--- config.mk ---
export PLATFORM = ihp-sg13g2
export DESIGN_NAME = rmst_to_fifo_tile_mc_flat
export DESIGN_NICKNAME = d
export VERILOG_FILES = /design/src/rtl/rmst_to_fifo_tile_mc_if.sv /design/src/rtl/rmst_to_fifo_tile_mc.sv /design/src/flat_wrapper.sv
export SDC_FILE = /design/constraint.sdc
export NUM_CORES = 1
export LEC_CHECK = 0
export BUFFER_PORTS_ARGS = -buffer_cell sg13g2_buf_2
export CAP_MARGIN = 40
export CORE_ASPECT_RATIO = 1.1
export CORE_MARGIN = 20
export CORE_UTILIZATION = 40
export CTS_CLUSTER_DIAMETER = 80
export DETAILED_ROUTE_END_ITERATION = 10
export GPL_TIMING_DRIVEN = 1
export PLACE_DENSITY = 0.61
export SYNTH_ARGS = -nofsm -noshare
export SYNTH_HDL_FRONTEND = slang
export SYNTH_SLANG_ARGS = --single-unit
--- constraint.sdc ---
create_clock -name clk -period 4.7 [get_ports clk]
set_input_delay 0.94 -clock clk [delete_from_list [all_inputs] [get_ports clk]]
set_output_delay 0.94 -clock clk [all_outputs]
set_load 0.01 [all_outputs]
--- src/rtl/rmst_to_fifo_tile_mc_if.sv ---
// Bundle between the tile loader, the external read master and the FIFO bank.
// The master modport is the loader's view; slave is the view of everything around it.
interface rmst_to_fifo_tile_mc_if #(
  parameter int AW  = 12,
  parameter int XAW = 32,
  parameter int DW  = 32,
  parameter int XDW = 128,
  parameter int CH  = 4
);
  localparam int CHW = (CH > 1) ? $clog2(CH) : 1;

  logic           load_data_start;
  logic           load_data_done;
  logic [XAW-1:0] param_raddr;
  logic [AW-1:0]  param_iolen;
  logic           param_mode;
  logic [CHW-1:0] param_ch;

  logic           rmst_fixed_location;
  logic [XAW-1:0] rmst_read_base;
  logic [XAW-1:0] rmst_read_length;
  logic           rmst_go;
  logic           rmst_done;
  logic           rmst_user_read_buffer;
  logic [XDW-1:0] rmst_user_buffer_data;
  logic           rmst_user_data_available;

  logic [DW-1:0]  rmst_data_in;
  logic [CH-1:0]  fifo_push;
  logic [CH-1:0]  fifo_almost_full;

  modport master (
    input  load_data_start, param_raddr, param_iolen, param_mode, param_ch,
    input  rmst_done, rmst_user_buffer_data, rmst_user_data_available, fifo_almost_full,
    output load_data_done, rmst_fixed_location, rmst_read_base, rmst_read_length, rmst_go,
    output rmst_user_read_buffer, rmst_data_in, fifo_push
  );

  modport slave (
    output load_data_start, param_raddr, param_iolen, param_mode, param_ch,
    output rmst_done, rmst_user_buffer_data, rmst_user_data_available, fifo_almost_full,
    input  load_data_done, rmst_fixed_location, rmst_read_base, rmst_read_length, rmst_go,
    input  rmst_user_read_buffer, rmst_data_in, fifo_push
  );
endinterface

--- src/rtl/rmst_to_fifo_tile_mc.sv ---
// Streams a job from an external read master into CH FIFOs, one DW word per cycle,
// splitting the job into tiles of at most TILE_XW wide words.
module rmst_to_fifo_tile_mc #(
  parameter int AW      = 12,
  parameter int XAW     = 32,
  parameter int DW      = 32,
  parameter int XDW     = 128,
  parameter int CH      = 4,
  parameter int TILE_XW = 8
) (
  input logic                   clk,
  input logic                   rst,
  rmst_to_fifo_tile_mc_if.master bus
);
  localparam int WCNT = XDW / DW;
  localparam int CHW  = (CH > 1) ? $clog2(CH) : 1;
  localparam int LW   = (WCNT > 1) ? $clog2(WCNT) : 1;
  localparam int CW   = AW + 1;
  localparam logic [CW-1:0]  TILE_CAP   = CW'(TILE_XW * WCNT);
  localparam logic [XAW-1:0] WORD_BYTES = XAW'(DW / 8);

  typedef enum logic [2:0] {IDLE, ISSUE, STREAM, WAIT_DONE, FINISH} state_t;

  state_t         state;
  logic [XAW-1:0] addr;
  logic [CW-1:0]  remaining;
  logic [CW-1:0]  push_rem;
  logic           mode;
  logic [CHW-1:0] ch_sel;
  logic [CHW-1:0] ch_ptr;
  logic [XDW-1:0] hold;
  logic           hold_valid;
  logic [LW-1:0]  lane;
  logic           done_seen;
  logic [XAW-1:0] read_base;
  logic [XAW-1:0] read_length;
  logic           go;
  logic           load_done;

  logic [CHW-1:0] target;
  logic [CW-1:0]  tile;
  logic [CW-1:0]  held;
  logic           last_lane;
  logic           push;
  logic           pop;

  assign target    = mode ? ch_sel : ch_ptr;
  assign tile      = (remaining < TILE_CAP) ? remaining : TILE_CAP;
  assign held      = hold_valid ? (CW'(WCNT) - CW'(lane)) : '0;
  assign last_lane = (lane == LW'(WCNT - 1));

  // A pop refills the holding register in the same cycle its last lane leaves, and
  // never fetches beyond the words still owed for this tile.
  assign push = (state == STREAM) && hold_valid && !bus.fifo_almost_full[target];
  assign pop  = (state == STREAM) && bus.rmst_user_data_available && (push_rem > held) &&
                (!hold_valid || (push && last_lane));

  assign bus.rmst_user_read_buffer = pop;
  assign bus.fifo_push             = push ? (CH'(1) << target) : '0;
  assign bus.rmst_data_in          = push ? hold[int'(lane)*DW +: DW] : '0;
  assign bus.rmst_fixed_location   = 1'b0;
  assign bus.rmst_go               = go;
  assign bus.rmst_read_base        = read_base;
  assign bus.rmst_read_length      = read_length;
  assign bus.load_data_done        = load_done;

  // NOTE: all state uses non-blocking assignments so every register samples the
  // pre-edge values; blocking here would chain updates within one edge.
  always_ff @(posedge clk) begin
    if (!rst) begin
      state       <= IDLE;
      addr        <= '0;
      remaining   <= '0;
      push_rem    <= '0;
      mode        <= 1'b0;
      ch_sel      <= '0;
      ch_ptr      <= '0;
      hold        <= '0;
      hold_valid  <= 1'b0;
      lane        <= '0;
      done_seen   <= 1'b0;
      read_base   <= '0;
      read_length <= '0;
      go          <= 1'b0;
      load_done   <= 1'b0;
    end else begin
      go        <= 1'b0;
      load_done <= 1'b0;

      if (pop) begin
        hold       <= bus.rmst_user_buffer_data;
        hold_valid <= 1'b1;
        lane       <= '0;
      end else if (push) begin
        if (last_lane) begin
          hold_valid <= 1'b0;
          lane       <= '0;
        end else begin
          lane <= lane + 1'b1;
        end
      end

      if (push) begin
        ch_ptr   <= (ch_ptr == CHW'(CH - 1)) ? '0 : ch_ptr + 1'b1;
        push_rem <= push_rem - 1'b1;
      end

      case (state)
        IDLE: begin
          if (bus.load_data_start) begin
            addr      <= bus.param_raddr;
            remaining <= CW'(bus.param_iolen);
            mode      <= bus.param_mode;
            ch_sel    <= bus.param_ch;
            ch_ptr    <= '0;
            state     <= (bus.param_iolen == '0) ? FINISH : ISSUE;
          end
        end
        ISSUE: begin
          read_base   <= addr;
          read_length <= XAW'(tile) * WORD_BYTES;
          go          <= 1'b1;
          addr        <= addr + XAW'(tile) * WORD_BYTES;
          remaining   <= remaining - tile;
          push_rem    <= tile;
          done_seen   <= 1'b0;
          state       <= STREAM;
        end
        STREAM: begin
          // The read master may report completion while words are still buffered.
          if (bus.rmst_done) done_seen <= 1'b1;
          if (push && push_rem == CW'(1)) state <= WAIT_DONE;
        end
        WAIT_DONE: begin
          if (done_seen || bus.rmst_done) begin
            done_seen <= 1'b0;
            state     <= (remaining != '0) ? ISSUE : FINISH;
          end
        end
        FINISH: begin
          load_done <= 1'b1;
          state     <= IDLE;
        end
        default: state <= IDLE;
      endcase
    end
  end
endmodule

--- src/flat_wrapper.sv ---
// flat-port wrapper written by rule: the top's interface ports become plain ports
module rmst_to_fifo_tile_mc_flat 
#(
  parameter int AW      = 12,
  parameter int XAW     = 32,
  parameter int DW      = 32,
  parameter int XDW     = 128,
  parameter int CH      = 4,
  parameter int TILE_XW = 8
)
  (clk, rst, bus_load_data_start, bus_param_raddr, bus_param_iolen, bus_param_mode, bus_param_ch, bus_rmst_done, bus_rmst_user_buffer_data, bus_rmst_user_data_available, bus_fifo_almost_full, bus_load_data_done, bus_rmst_fixed_location, bus_rmst_read_base, bus_rmst_read_length, bus_rmst_go, bus_rmst_user_read_buffer, bus_rmst_data_in, bus_fifo_push);
  rmst_to_fifo_tile_mc_if #(.AW(AW), .XAW(XAW), .DW(DW), .XDW(XDW), .CH(CH)) bus_i ();
  input logic clk;
  input logic rst;
  input wire logic [$bits(bus_i.load_data_start)-1:0] bus_load_data_start;
  input wire logic [$bits(bus_i.param_raddr)-1:0] bus_param_raddr;
  input wire logic [$bits(bus_i.param_iolen)-1:0] bus_param_iolen;
  input wire logic [$bits(bus_i.param_mode)-1:0] bus_param_mode;
  input wire logic [$bits(bus_i.param_ch)-1:0] bus_param_ch;
  input wire logic [$bits(bus_i.rmst_done)-1:0] bus_rmst_done;
  input wire logic [$bits(bus_i.rmst_user_buffer_data)-1:0] bus_rmst_user_buffer_data;
  input wire logic [$bits(bus_i.rmst_user_data_available)-1:0] bus_rmst_user_data_available;
  input wire logic [$bits(bus_i.fifo_almost_full)-1:0] bus_fifo_almost_full;
  output wire logic [$bits(bus_i.load_data_done)-1:0] bus_load_data_done;
  output wire logic [$bits(bus_i.rmst_fixed_location)-1:0] bus_rmst_fixed_location;
  output wire logic [$bits(bus_i.rmst_read_base)-1:0] bus_rmst_read_base;
  output wire logic [$bits(bus_i.rmst_read_length)-1:0] bus_rmst_read_length;
  output wire logic [$bits(bus_i.rmst_go)-1:0] bus_rmst_go;
  output wire logic [$bits(bus_i.rmst_user_read_buffer)-1:0] bus_rmst_user_read_buffer;
  output wire logic [$bits(bus_i.rmst_data_in)-1:0] bus_rmst_data_in;
  output wire logic [$bits(bus_i.fifo_push)-1:0] bus_fifo_push;
  assign bus_i.load_data_start = bus_load_data_start;
  assign bus_i.param_raddr = bus_param_raddr;
  assign bus_i.param_iolen = bus_param_iolen;
  assign bus_i.param_mode = bus_param_mode;
  assign bus_i.param_ch = bus_param_ch;
  assign bus_i.rmst_done = bus_rmst_done;
  assign bus_i.rmst_user_buffer_data = bus_rmst_user_buffer_data;
  assign bus_i.rmst_user_data_available = bus_rmst_user_data_available;
  assign bus_i.fifo_almost_full = bus_fifo_almost_full;
  assign bus_load_data_done = bus_i.load_data_done;
  assign bus_rmst_fixed_location = bus_i.rmst_fixed_location;
  assign bus_rmst_read_base = bus_i.rmst_read_base;
  assign bus_rmst_read_length = bus_i.rmst_read_length;
  assign bus_rmst_go = bus_i.rmst_go;
  assign bus_rmst_user_read_buffer = bus_i.rmst_user_read_buffer;
  assign bus_rmst_data_in = bus_i.rmst_data_in;
  assign bus_fifo_push = bus_i.fifo_push;
  rmst_to_fifo_tile_mc #(.AW(AW), .XAW(XAW), .DW(DW), .XDW(XDW), .CH(CH), .TILE_XW(TILE_XW)) u_core (.clk(clk), .rst(rst), .bus(bus_i));
endmodule
--- ihp-sg13g2_excerpts/config.mk ---
# Some lines of ihp-sg13g2/config.mk
# The design's config.mk overrides what is set with ?=.
export DONT_USE_CELLS += \
sg13g2_lgcp_1 \
sg13g2_sighold \
sg13g2_slgcp_1 \
sg13g2_dfrbp_2
export IO_PLACER_V ?= Metal2
export IO_PLACER_H ?= Metal3
export MIN_ROUTING_LAYER    ?= Metal2
export MAX_ROUTING_LAYER    ?= Metal5
--- ihp-sg13g2_excerpts/tech.lef ---
# Some lines of ihp-sg13g2/lef/sg13g2_tech.lef
LAYER Metal2
  TYPE ROUTING ;
  DIRECTION VERTICAL ;
  PITCH 0.48 ;
  WIDTH 0.20 ;
END Metal2
LAYER Metal3
  TYPE ROUTING ;
  DIRECTION HORIZONTAL ;
  PITCH 0.42 ;
  WIDTH 0.20 ;
END Metal3
LAYER Metal4
  TYPE ROUTING ;
  DIRECTION VERTICAL ;
  PITCH 0.48 ;
  WIDTH 0.20 ;
END Metal4
LAYER Metal5
  TYPE ROUTING ;
  DIRECTION HORIZONTAL ;
  PITCH 0.42 ;
  WIDTH 0.20 ;
END Metal5
# Some lines of ihp-sg13g2/lef/sg13g2_stdcell.lef
SITE CoreSite
  CLASS CORE ;
  SIZE 0.48 BY 3.78 ;
END CoreSite
--- ihp-sg13g2_excerpts/setRC.tcl ---
# Some lines of ihp-sg13g2/setRC.tcl
# kohm/um and pF/um, for estimates until the routed wires are extracted.
set_layer_rc -layer Metal2 -resistance 2.53519E-03 -capacitance 1.69121E-04
set_layer_rc -layer Metal3 -resistance 1.54329E-03 -capacitance 1.82832E-04
set_layer_rc -layer Metal4 -resistance 6.31424E-04 -capacitance 1.66454E-04
set_layer_rc -layer Metal5 -resistance 6.84051E-04 -capacitance 8.57431E-05
set_wire_rc -signal -resistance 2.07259E-03 -capacitance 1.73072E-04
set_wire_rc -clock -resistance 2.48603E-03 -capacitance 1.44812E-04
--- ihp-sg13g2_excerpts/cells.lib ---
/* An excerpt, not the whole library; the values are those that the flow read. It holds, for a
   selection of cell families, the type with the most total area after synthesis (run 1). Some cells
   of the worst setup path after layout (run 1) are included. Delay tables are given for some arcs
   of that path, cut to the rows and columns near its slews and loads. The other tables are samples,
   cut to their first index points. Everything else is left out. */
/* ihp-sg13g2/lib/sg13g2_stdcell_typ_1p20V_25C.lib */
library (sg13g2_stdcell_typ_1p20V_25C) {
  delay_model : table_lookup;
  capacitive_load_unit (1,pf);
  leakage_power_unit : "1pW";
  time_unit : "1ns";
  voltage_unit : "1V";
  nom_temperature : 25;
  nom_voltage : 1.2;
  operating_conditions (sg13g2_stdcell_typ_1p20V_25C) {
    process : 1;
    temperature : 25;
    voltage : 1.2;
  }
  power_lut_template (POWER_7x7ds1) {
    variable_1 : input_transition_time;
    variable_2 : total_output_net_capacitance;
  }
  lu_table_template (TIMING_DELAY_7x7ds1) {
    variable_1 : input_net_transition;
    variable_2 : total_output_net_capacitance;
  }
  power_lut_template (passive_POWER_7x1ds1) {
    variable_1 : input_transition_time;
  }
  cell (sg13g2_a21oi_1) {
    area : 9.072;
    cell_leakage_power : 114.477;
    pin (Y) {
      direction : "output";
      function : "!((A1*A2)+B1)";
      max_capacitance : 0.3;
    }
    pin (A1) {
      direction : "input";
      capacitance : 0.00301392;
      rise_capacitance : 0.00298592;
      fall_capacitance : 0.00304192;
    }
    pin (A2) {
      direction : "input";
      capacitance : 0.00304949;
      rise_capacitance : 0.00309582;
      fall_capacitance : 0.00300316;
    }
    pin (B1) {
      direction : "input";
      capacitance : 0.00287829;
      rise_capacitance : 0.0029488;
      fall_capacitance : 0.00280779;
    }
  }
  cell (sg13g2_and2_1) {
    area : 9.072;
    pin (X) {
      direction : "output";
      function : "(A*B)";
      max_capacitance : 0.3;
      timing () {
        related_pin : "A";
        timing_sense : positive_unate;
        timing_type : combinational;
        cell_rise (TIMING_DELAY_7x7ds1) {
          index_1 ("0.0966, 0.174");
          index_2 ("0.001, 0.0234, 0.039");
          values ( \
            "0.0984872, 0.168245, 0.211872", \
            "0.119611, 0.190195, 0.234048" \
          );
        }
      }
    }
    pin (A) {
      direction : "input";
      capacitance : 0.00254256;
      rise_capacitance : 0.00254437;
      fall_capacitance : 0.00254074;
    }
    pin (B) {
      direction : "input";
      capacitance : 0.00253612;
      rise_capacitance : 0.0025895;
      fall_capacitance : 0.00248274;
    }
  }
  cell (sg13g2_buf_1) {
    area : 7.2576;
    pin (X) {
      direction : "output";
      function : "A";
      max_capacitance : 0.3;
      timing () {
        related_pin : "A";
        timing_sense : positive_unate;
        timing_type : combinational;
        cell_rise (TIMING_DELAY_7x7ds1) {
          index_1 ("0.0966, 0.174, 0.3294, 0.6408, 1.263");
          index_2 ("0.0234, 0.039, 0.0648");
          values ( \
            "0.149228, 0.192875, 0.26469", \
            "0.170779, 0.214343, 0.286279", \
            "0.202704, 0.246186, 0.317797", \
            "0.249008, 0.292117, 0.363637", \
            "0.315172, 0.358203, 0.429152" \
          );
        }
      }
    }
    pin (A) {
      direction : "input";
      capacitance : 0.00226339;
      rise_capacitance : 0.00229273;
      fall_capacitance : 0.00223405;
    }
  }
  cell (sg13g2_buf_2) {
    area : 9.072;
    pin (X) {
      direction : "output";
      function : "A";
      max_capacitance : 0.6;
      timing () {
        related_pin : "A";
        timing_sense : positive_unate;
        timing_type : combinational;
        cell_rise (TIMING_DELAY_7x7ds1) {
          index_1 ("0.0186, 0.0966");
          index_2 ("0.001, 0.0468");
          values ( \
            "0.0560683, 0.126202", \
            "0.0935084, 0.164723" \
          );
        }
        cell_fall (TIMING_DELAY_7x7ds1) {
          index_1 ("0.0186, 0.0966");
          index_2 ("0.001, 0.0468");
          values ( \
            "0.0610477, 0.122568", \
            "0.0973287, 0.160149" \
          );
        }
      }
    }
    pin (A) {
      direction : "input";
      capacitance : 0.00261926;
      rise_capacitance : 0.002663;
      fall_capacitance : 0.00257552;
    }
  }
  cell (sg13g2_dfrbpq_1) {
    area : 48.9888;
    cell_leakage_power : 510.516;
    pin (Q) {
      direction : "output";
      function : "IQ";
      max_capacitance : 0.3;
    }
    pin (CLK) {
      direction : "input";
      capacitance : 0.00276968;
      rise_capacitance : 0.00296935;
      fall_capacitance : 0.00253673;
      internal_power () {
        rise_power (passive_POWER_7x1ds1) {
          index_1 ("0.0186, 0.0966, 0.174");
          values ( \
            "0.0110468, 0.0106605, 0.0106869" \
          );
        }
      }
    }
    pin (D) {
      direction : "input";
      capacitance : 0.00141962;
      rise_capacitance : 0.00140953;
      fall_capacitance : 0.00142972;
    }
    pin (RESET_B) {
      direction : "input";
      capacitance : 0.00508666;
      rise_capacitance : 0.00509659;
      fall_capacitance : 0.00507838;
    }
    ff (IQ,IQN) {
      clear : "RESET_B'";
      clocked_on : "CLK";
      next_state : "D";
    }
  }
  cell (sg13g2_mux4_1) {
    area : 38.1024;
    cell_leakage_power : 464.975;
    pin (X) {
      direction : "output";
      function : "(A0*(!S0*!S1))+(A1*(S0*!S1))+(A2*(!S0*S1))+(A3*(S0*S1))";
      max_capacitance : 0.3;
      timing () {
        related_pin : "A2";
        timing_sense : positive_unate;
        timing_type : combinational;
        cell_fall (TIMING_DELAY_7x7ds1) {
          index_1 ("0.0186, 0.0966");
          index_2 ("0.001, 0.0234, 0.039");
          values ( \
            "0.169884, 0.250933, 0.290518", \
            "0.201829, 0.282889, 0.322916" \
          );
        }
      }
    }
    pin (A0) {
      direction : "input";
      capacitance : 0.0027824;
      rise_capacitance : 0.00282588;
      fall_capacitance : 0.00273892;
    }
    pin (A1) {
      direction : "input";
      capacitance : 0.00275974;
      rise_capacitance : 0.00280055;
      fall_capacitance : 0.00271894;
    }
    pin (A2) {
      direction : "input";
      capacitance : 0.00278105;
      rise_capacitance : 0.0028228;
      fall_capacitance : 0.0027393;
    }
    pin (A3) {
      direction : "input";
      capacitance : 0.00284281;
      rise_capacitance : 0.00288339;
      fall_capacitance : 0.00280222;
    }
    pin (S0) {
      direction : "input";
      capacitance : 0.00824878;
      rise_capacitance : 0.00983066;
      fall_capacitance : 0.0066669;
    }
    pin (S1) {
      direction : "input";
      capacitance : 0.00501805;
      rise_capacitance : 0.0050733;
      fall_capacitance : 0.0049628;
    }
  }
  cell (sg13g2_nand2_1) {
    area : 7.2576;
    cell_leakage_power : 81.2456;
    pin (Y) {
      direction : "output";
      function : "!(A*B)";
      max_capacitance : 0.3;
      internal_power () {
        related_pin : "B";
        rise_power (POWER_7x7ds1) {
          index_1 ("0.0186, 0.0966, 0.174");
          index_2 ("0.001, 0.0234, 0.039");
          values ( \
            "0.00191815, 0.00206323, 0.00203896", \
            "0.00176814, 0.00192937, 0.00193448", \
            "0.00188254, 0.00186873, 0.00190522" \
          );
        }
      }
    }
    pin (A) {
      direction : "input";
      capacitance : 0.00288593;
      rise_capacitance : 0.00292764;
      fall_capacitance : 0.00284422;
    }
    pin (B) {
      direction : "input";
      capacitance : 0.00297812;
      rise_capacitance : 0.00309603;
      fall_capacitance : 0.0028602;
    }
  }
  cell (sg13g2_nor2_1) {
    area : 7.2576;
    pin (Y) {
      direction : "output";
      function : "!(A+B)";
      max_capacitance : 0.3;
      timing () {
        related_pin : "A";
        timing_sense : negative_unate;
        timing_type : combinational;
        cell_rise (TIMING_DELAY_7x7ds1) {
          index_1 ("0.0186, 0.0966, 0.174");
          index_2 ("0.039, 0.0648, 0.108");
          values ( \
            "0.262696, 0.410879, 0.65908", \
            "0.294121, 0.442904, 0.691418", \
            "0.322426, 0.471306, 0.720053" \
          );
        }
      }
    }
    pin (A) {
      direction : "input";
      capacitance : 0.00304068;
      rise_capacitance : 0.00301218;
      fall_capacitance : 0.00306918;
    }
    pin (B) {
      direction : "input";
      capacitance : 0.00291906;
      rise_capacitance : 0.00299277;
      fall_capacitance : 0.00284534;
    }
  }
}
Cells and area after synthesis (run 1), for the excerpt's cell types.
Cells by type: dfrbpq_1 (count 238, total area 11659.3 um^2); nand2_1 (count 217, total area 1574.9 um^2); a21oi_1 (count 171, total area 1551.3 um^2); mux4_1 (count 33, total area 1257.4 um^2); buf_1 (count 112, total area 812.9 um^2); nor2_1 (count 76, total area 551.6 um^2); and2_1 (count 45, total area 408.2 um^2); buf_2 (count 13, total area 117.9 um^2); types not in the excerpt (29) (count 503, total area 5841.5 um^2); total (count 1408, total area 23775.0 um^2).

Cell delays on the worst setup path of the routed design (run 1). With extracted wires. A load is pins plus wire; the timer also models wire resistance, so a delay can differ from the table's value at that load.

Path type: input to output. Arrival at the input port: 0.9400 ns.

Arc by arc: buf_2 (timing arc A -> X, transitions fall -> fall, input wire delay 0.0001 ns, input transition 0.0002 ns, load capacitance 0.0052 pF, arc delay 0.0581 ns, output arrival 0.9982 ns); mux4_1 (timing arc A2 -> X, transitions fall -> fall, input wire delay 0.0000 ns, input transition 0.0208 ns, load capacitance 0.0268 pF, arc delay 0.2600 ns, output arrival 1.2583 ns); nor2_1 (timing arc A -> Y, transitions fall -> rise, input wire delay 0.0012 ns, input transition 0.1083 ns, load capacitance 0.0507 pF, arc delay 0.3653 ns, output arrival 1.6247 ns); buf_1 (timing arc A -> X, transitions rise -> rise, input wire delay 0.0014 ns, input transition 0.4240 ns, load capacitance 0.0250 pF, arc delay 0.2210 ns, output arrival 1.8471 ns); buf_1 (timing arc A -> X, transitions rise -> rise, input wire delay 0.0003 ns, input transition 0.1106 ns, load capacitance 0.0330 pF, arc delay 0.1797 ns, output arrival 2.0271 ns); and2_1 (timing arc A -> X, transitions rise -> rise, input wire delay 0.0007 ns, input transition 0.1404 ns, load capacitance 0.0037 pF, arc delay 0.1189 ns, output arrival 2.1467 ns); buf_2 (timing arc A -> X, transitions rise -> rise, input wire delay 0.0000 ns, input transition 0.0326 ns, load capacitance 0.0134 pF, arc delay 0.0817 ns, output arrival 2.2284 ns).

Arrival time: 2.2286 ns. Data required time: 3.7600 ns. Slack: 1.5314 ns.

==> flow_summary.toml, run 1 <==
[route]
wl_per_cell_um = 27.3
via_per_inst = 5.51
dr.pass1.iters = 4
num_vias = 10800
drtAntennaViolNets = 0
wl_um = 53700
drtIter0Drc = 471
drc = 0

[clock_tree]
post_cts_resized = 0
tritoncts = "done"
cts.sinks = 238
clock_latency_ps = 290
cts.clk_slew.worst_paths_ps = 30
cts_buffers = 40
ctsHoldBuffers = 0
post-cts-setup-buffers = 0
htree_num_levels = 3
cts-root-buf = "buf_8"
clockBufferDepth = 3

[critical_path]
cp-start-kind = "input pin"
cp_max_fo = 8
critical-path-top-delay-family = "buffers and inverters"
critPathBufInv = 4
crit_arrival_ps = 2230
path_class = "in -> out"
crit_path_top_delay_cell = "nor2_1"
path_cells = "buf_2 > mux4_1 > nor2_1 > buf_1 > buf_1 > and2_1 > buf_2"
required_ps = 3760
slowest_delay_ps = 370
worstSetupEndpointType = "output pin"

[die]
boundaryPins = 288
dieArea_um2 = 80600
core_area_um2 = 57800
chipHeight_um = 296
num_rows = 66
taps = 0
start_util_pct = 41.1
die_w_um = 272

[placed_design]
hpwl_um = 43400
placed_cell_area_um2 = 27200
routabilityCongestion = 0.560
portBuffers = 260

[timing]
timing.fmax_mhz = 316
maxSlewViolCount = 0
fin_skew_ps = 9.04
drv_fanout = 0
setup_tns_ps = 0
relSlewSlack_pct = 83.1
rsz0062_at_grt = "no"
tightest_slew_ps = 424
fin_crit_sh_pct = 67.4
fin_crit_ps = 3170
setup_violations = 0
hold_viol_final = 0

[logic_synthesis]
avgSynthCellArea_um2 = 16.9
yosys_warnings = 1
synthCells = 1408
synth.most_common_cell = "dfrbpq_1"
ys_top_cells_by_count = "dfrbpq_1 (238), nand2_1 (217), a21oi_1 (171)"
synth_top_cell_by_area = "dfrbpq_1"
synth_top_cell_area_share_pct = 49.0
ys_types = 37
syn_area_um2 = 23800
synth_seq_area_share_pct = 49.0
yosys_most_used_dff = "dfrbpq_1"
ys_top_cells_by_area = "dfrbpq_1 (49%), nand2_1 (6.6%), a21oi_1 (6.5%)"
ys_ff_latch = 238

[worst_hold_path]
hold_path_class = "reg -> reg"

[global_route]
grt_pass1_wl_um = 81100
grt_max_degree = 9
grt_pass1_vias = 11600
grt-ovfl-total = 0
track_usage_pct = 8.57
antenna_found_initial = 0

[final_layout]
fin_area_um2 = 29000
antennaDiodeCount = 0
areaGrowthSynthToFinish_pct = 21.9
nets = 2145
drive_above_1_share_pct = 17.7

[pwr]
finalPower_mw = 5.20
power.density_nw_per_um2 = 180
p_leak_nw = 1930
irDropWorstVdd_mv = 2.61

[outcome]
status = "finished, final reports clean"

[job]
drv_cap = 0
-- final cells by class --
cell class / count / area (um2)
fillers: 3407 / 28900
multi-input cells: 988 / 10100
flip-flops and latches: 238 / 11700
inverters: 24 / 131
clock buffers: 43 / 1710
tie cells: 265 / 1920
clock inverters: 3 / 18.1
repair buffers: 404 / 3400
-- through the flow --
| step | std cells | util, % | hold WS, ps | setup slack (ps) |
|---|---|---|---|---|
| after detailed placement | 1919 | 47.1 | 280 | 1460 |
| after CTS | 1965 | 50.1 | 289 | 1460 |
| after floorplan | 1671 | - | 267 | 1910 |
| final | 1965 | 50.1 | 284 | 1530 |
| after global routing | 1965 | 50.1 | 302 | 1370 |
| after global placement | 1919 | 47.1 | 280 | 1490 |
-- logic make-up after synthesis --
logic type             Yosys count  share of synthesized area (%)
AND/OR/NAND/NOR                625                           22.6
other                            2                         0.0611
XOR/XNOR                        22                           1.34
multiplexers                    42                           5.98
flip-flops                     238                           49.0
buffers and inverters          180                           8.30
AO/OA/AOI/OAI                  299                           12.7
-- routing by layer --
metal | global-route usage (%) | routed length (um)
Metal4 | 0 | 876
Metal2 | 20.3 | 28000
Metal3 | 14.4 | 24800
Metal5 | 0 | 0
-- final timing paths --
path	slack [ps]	endpoint	cells after the start	start
setup / recovery	1530	bus_rmst_data_in[17]	7	bus_fifo_almost_full[1]
setup reg to reg	2190	u_core.hold[101]	13	u_core.mode
hold / removal	280	u_core.done_seen	2	u_core.done_seen
hold reg to reg	280	u_core.done_seen	2	u_core.done_seen
-- power by group --
part	internal, mW	switching, mW	total [mW]
Combinational	0.188	0.290	0.478
Clock	1.16	0.621	1.78
Sequential	2.88	0.0609	2.94
Total	4.23	0.971	5.20
-- worst reg2reg max path, delay by kind of cell (launching register included) --
| family | cells | stage delay (ps) |
|---|---|---|
| and+or+nand+nor | 2 | 260 |
| DFF | 1 | 230 |
| AOI/OAI and AO/OA | 2 | 230 |
| muxes | 2 | 500 |
| buffers and inverters | 7 | 1190 |
-- sequential cells by signal (all words and copies together) (netlist names) --
name,cells
u_core.ch_sel,2
u_core.ch_ptr,2
u_core.done_seen,1
u_core.lane,2
u_core.bus.rmst_read_base,32
u_core.remaining,13
u_core.push_rem,13
u_core.bus.rmst_read_length,6
u_core.mode,1
u_core.hold_valid,1
u_core.state,3
u_core.bus.rmst_go,1
u_core.hold,128
u_core.addr,32
u_core.bus.load_data_done,1
-- cells in the final DEF (no fill, tap or decap), types with 27 or more instances in the layout --
cell	netlist	routed
buf_2	13	260
dfrbpq_1	238	238
tiehi	1	238
nand2_1	217	217
a21oi_1	171	171
buf_1	112	144
nand2b_1	139	139
nor2_1	76	76
o21ai_1	55	55
and2_1	45	45
mux4_1	33	33
buf_16	10	32
nor3_1	30	30
nand3_1	28	28
tielo	1	27
(Power assumes the default switching activity.)
==> inputs of run 2 (changes only) <==
Settings changed: ABC_AREA set to 1, PLACE_DENSITY 0.61 to 0.62.
Clock period 4.7 ns to 3.1 ns, I/O delays scaled along.
==> run 2 against run 1 <==
- die area is 7.8% lower
- non-clock buffer count is 1 lower
- clock power is 54% higher
- clock skew is 3.0 ps higher
- count of clock-buffer cells in the layout stayed put
- hold slack worse by 3.2 ps
- combinational power grew to 4.5 times the previous value
- wire length is 3.6% lower
- utilization is 2.5 points higher
- via count is 0.25% higher
- critical endpoint is now u_core.addr[29]
==> flow_summary.toml, run 2 <==
[clock_tree]
tritoncts = "done"
cts.clk_slew.worst_paths_ps = 30
clock_latency_ps = 300
cts_buffers = 40
clockBufferDepth = 3
post_cts_resized = 0
cts.sinks = 238
cts-root-buf = "buf_8"
ctsHoldBuffers = 0
htree_num_levels = 3
post-cts-setup-buffers = 0

[logic_synthesis]
avgSynthCellArea_um2 = 15.3
yosys_most_used_dff = "dfrbpq_1"
synth_top_cell_area_share_pct = 53.9
synth_top_cell_by_area = "dfrbpq_1"
ys_top_cells_by_count = "a21oi_1 (241), dfrbpq_1 (238), o21ai_1 (225)"
ys_top_cells_by_area = "dfrbpq_1 (54%), a21oi_1 (10%), o21ai_1 (9.4%)"
yosys_warnings = 1
syn_area_um2 = 21600
ys_ff_latch = 238
ys_types = 31
synth.most_common_cell = "a21oi_1"
synthCells = 1418
synth_seq_area_share_pct = 53.9

[route]
via_per_inst = 5.42
wl_um = 51800
dr.pass1.iters = 4
drc = 0
wl_per_cell_um = 25.9
num_vias = 10900
drtIter0Drc = 495
drtAntennaViolNets = 0

[die]
die_w_um = 262
start_util_pct = 41.1
taps = 0
chipHeight_um = 284
core_area_um2 = 52700
dieArea_um2 = 74300
num_rows = 63
boundaryPins = 288

[critical_path]
rrSetupSlack_ps = 310
required_ps = 3280
r2r_start = "u_core.remaining[6]"
r2r_end = "u_core.addr[29]"
crit_arrival_ps = 2960
r2r_cells = 24
worstSetupEndpointType = "flop"
cp_max_fo = 4
path_class = "reg -> reg"
cp-start-kind = "flop"

[timing]
setup_violations = 0
fin_crit_ps = 2790
rsz0062_at_grt = "no"
timing.fmax_mhz = 359
fin_skew_ps = 12.0
maxSlewViolCount = 0
hold_viol_final = 0
drv_fanout = 0
worst_hold_slack_ps = 281
worst_slack_ps = 314
fin_crit_sh_pct = 89.9
relSlewSlack_pct = 82.7
tightest_slew_ps = 433
setup_tns_ps = 0

[final_layout]
nets = 2185
largest_register = "u_core.hold"
largest_reg_flops = 128
areaGrowthSynthToFinish_pct = 28.2
final_cell_mix = "buf_2 (261), a21oi_1 (241), dfrbpq_1 (238), tiehi (238), o21ai_1 (225)"
drive_above_1_share_pct = 16.4
antennaDiodeCount = 0
final_common_cell = "buf_2"
post_layout_nonfiller_instances = 2002

[placed_design]
routabilityCongestion = 0.553
place_inst = 1953
hpwl_um = 41900
post-place-ws_ps = 73.1
portBuffers = 260

[global_route]
grt_max_degree = 9
metal3_usage_pct = 14.4
antenna_found_initial = 0
grt_pass1_vias = 11300
grt_pass1_wl_um = 77700
grt_use_metal2_pct = 22.0
gr-usage-metal4_pct = 0.186
grt_busiest_layer = "Metal2"
grt-ovfl-total = 0
track_usage_pct = 8.93

[job]
drv_cap = 0

[worst_hold_path]
hp-start = "u_core.remaining[12]"
hold_path_class = "reg -> reg"
worstHoldEndpoint = "u_core.remaining[12]"
min_path_cells = 2

[pwr]
finalPower_mw = 10.4
irDropWorstVdd_mv = 8.87
power.density_nw_per_um2 = 374
p_leak_nw = 1690

[outcome]
status = "finished, final reports clean"
run 2: how the worst max path moves through the flow:
stage,start,endpoint,slack [ps],cells after the start
global route,u_core.remaining[6],u_core.addr[29],20,24
global placement,u_core.remaining[6],u_core.addr[31],220,23
CTS,u_core.remaining[6],u_core.addr[29],50,23
floorplan,u_core.remaining[6],u_core.addr[29],400,24
detailed placement,u_core.remaining[8],u_core.addr[29],70,23
finish,u_core.remaining[6],u_core.addr[29],310,24
run 2: per-stage QoR:
stage	cell area [um2]	utilization [%]
6_report	27700	52.6
3_3_place_gp	25900	49.2
5_1_grt	27700	52.6
4_1_cts	27700	52.5
2_1_floorplan	23500	-
3_5_place_dp	25900	49.2
run 2: power by group:
part	switching (mW)	internal (mW)
Combinational	1.37	0.774
Clock	0.931	1.80
Sequential	0.297	5.20
run 2: layout make-up:
class	count	area [um2]
Tie cell	265	1920
Clock buffer	43	1750
Fill cell	3047	25000
Multi-Input combinational cell	840	7810
Inverter	213	1170
Timing Repair Buffer	403	3410
Sequential cell	238	11700
run 2: cell families (layout without fill, tap and decap cells):
group,Yosys count,after routing,share of synthesized area [%]
compound gates,567,567,24.9
xor+xnor,23,23,1.54
buf+inv,338,659,9.95
flops,238,238,53.9
other cells,2,265,0.0671
simple gates,250,250,9.63
run 2: layer usage:
layer	vias up	wire length [um]	part of all wire (%)
Metal5	-	1	0.0019
Metal1	5840	-	-
Metal3	215	23100	45
Metal4	2	1600	3.1
Metal2	4799	27100	52
run 2: critical path, cell delays in order (launching register included):
cell and delay [ps]:
dfrbpq_1 190, nor2_2 80, nand2_2 90, nor3_1 210, nor2b_1 90, o21ai_1 190
nand2_2 80, nand2_2 60, nand2_2 50, nand2_2 40, nand2_2 60, nand2_2 50
nand4_1 140, nor3_2 150, nand4_1 140, buf_2 120, nor3_2 130, nand4_1 160
nor3_2 130, nand2_2 120, inv_2 40, nand3_1 120, o21ai_1 120, a21oi_1 60
nor2_2 50
==> inputs of run 3 (changes only) <==
Settings changed: CORE_MARGIN 20 to unset.
==> run 3 against run 2 <==
- clock power is essentially flat
- clock skew is 5.7 ps lower
- final cell count up 0.25%
- via count rose by 0.93%
- maximum frequency shrank 2.2%
- highest routed layer is now Metal4
- global-route usage barely moved
- design area about the same
- hold slack got worse by 3.0 ps
==> flow_summary.toml, run 3 (same netlist as run 2, synthesis figures left out) <==
[timing]
relSlewSlack_pct = 86.2
rsz0062_at_grt = "no"
worst_slack_ps = 252
fin_crit_sh_pct = 91.9
maxSlewViolCount = 0
hold_viol_final = 0
drv_fanout = 0
setup_violations = 0
timing.fmax_mhz = 351
fin_crit_ps = 2850
setup_tns_ps = 0
tightest_slew_ps = 346
fin_skew_ps = 6.39

[pwr]
p_leak_nw = 1740
clockPowerShare_pct = 26.2
switchingPower_mw = 2.59
combPwrFrac_pct = 20.7
irDropWorstVdd_mv = 4.64
power.density_nw_per_um2 = 373
swShare_pct = 25.1
pwr-share-seq_pct = 53.1
intPower_mw = 7.74

[clock_tree]
clockBufferDepth = 3
post_cts_resized = 0
tritoncts = "done"
cts.clk_slew.worst_paths_ps = 30
cts_buffers = 40
cts-root-buf = "buf_8"
cts.sinks = 238
ctsHoldBuffers = 0
clock_latency_ps = 300
htree_num_levels = 3

[worst_hold_path]
hp-start = "u_core.remaining[12]"
hold_path_class = "reg -> reg"
min_path_cells = 2

[global_route]
grt_pass1_wl_um = 75500
track_usage_pct = 8.96
grt-ovfl-total = 0
antenna_found_initial = 0
grt_pass1_vias = 11300
grt_max_degree = 9

[final_layout]
antennaDiodeCount = 0
seqCellArea_um2 = 11700
n_fill_cell = 3145
final_cell_mix = "buf_2 (261), a21oi_1 (241), dfrbpq_1 (238), tiehi (238), o21ai_1 (225)"
largest_reg_flops = 128
multiInputGateArea_um2 = 7810
areaGrowthSynthToFinish_pct = 28.2
largest_register = "u_core.hold"
drive_above_1_share_pct = 16.4
nets = 2189
final_common_cell = "buf_2"

[die]
core_area_um2 = 53500
start_util_pct = 40.4
die_w_um = 257
dieArea_um2 = 71600
boundaryPins = 288
taps = 0
chipHeight_um = 279
num_rows = 64

[placed_design]
routabilityCongestion = 0.514
hpwl_um = 40400
post-place-ws_ps = 140
portBuffers = 260

[critical_path]
r2r_cells = 25
startpoint = "u_core.remaining[8]"
cpMostUsedCell = "nand2_2"
slowest_delay_ps = 200
cp-start-kind = "flop"
crit_path_top_delay_cell = "dfrbpq_1"
path_class = "reg -> reg"
crit_arrival_ps = 3020
r2r_start = "u_core.remaining[8]"
worstSetupEndpointType = "flop"
required_ps = 3270
cp_max_fo = 8

[route]
wl_metal4_um = 1350
wl_per_cell_um = 25.0
drtAntennaViolNets = 0
wl_um = 50200
num_vias = 11000
via_per_inst = 5.46
drc = 0
metal3_length_um = 23000
dr.pass1.iters = 4
wl_metal2_um = 25800
drtIter0Drc = 496

[job]
drv_cap = 0

[outcome]
status = "finished, final reports clean"
run 3: cell count changes in the layout (fill, tap and decap cells not counted), sizes merged:
cell	previous run	this run
buf	446	450
inv	213	214
run 3: final cells by class:
class                      count  area share (%)
clock buffer                  43            6.25
clock inverter                 1          0.0196
inverter                     213            4.23
multi-input combinational    840            28.1
sequential                   238            42.0
tie                          265            6.93
timing repair buffer         407            12.4
run 3: worst max-delay path: cells and delay by family (launching register included):
| family | cells | cell delay [ps] |
|---|---|---|
| simple gates | 19 | 1890 |
| flops | 1 | 200 |
| buf+inv | 3 | 260 |
| compound gates | 3 | 350 |
run 3: repair_timing:
action,CTS,global route
endpoints found under the hold margin,0,0
endpoints found under the setup margin,0,7
setup buffers,0,3
run 3: worst paths after layout:
path | slack [ps] | endpoint
worst max-delay path | 250 | u_core.addr[29]
worst min-delay path | 280 | u_core.remaining[12]
worst max register to register | 250 | u_core.addr[29]
worst min register to register | 280 | u_core.remaining[12]
run 3: routing by layer:
metal	GRT usage, %	part of all wire (%)
Metal4	0.0847	2.7
Metal3	14.7	46
Metal5	0	0
Metal2	21.7	51
run 3: power groups by stage:
stage	Clock, mW	Sequential [mW]	Combinational [mW]
after CTS	2.75	5.50	2.13
after global routing	2.87	5.55	2.41
after detailed placement	0	5.53	2.12
final	2.71	5.49	2.14
after global placement	0	5.52	2.09
after floorplan	0	5.45	1.51
run 3: stage by stage:
stage	hold slack, ps	std cells	util [%]	instance area (um2)	total power, mW
after floorplan	255	1681	-	23500	6.96
after global placement	269	1960	48.5	26000	7.60
after detailed placement	271	1960	48.5	26000	7.65
after CTS	278	2004	51.8	27700	10.4
after global routing	293	2007	51.8	27700	10.8
final	278	2007	51.8	27700	10.3
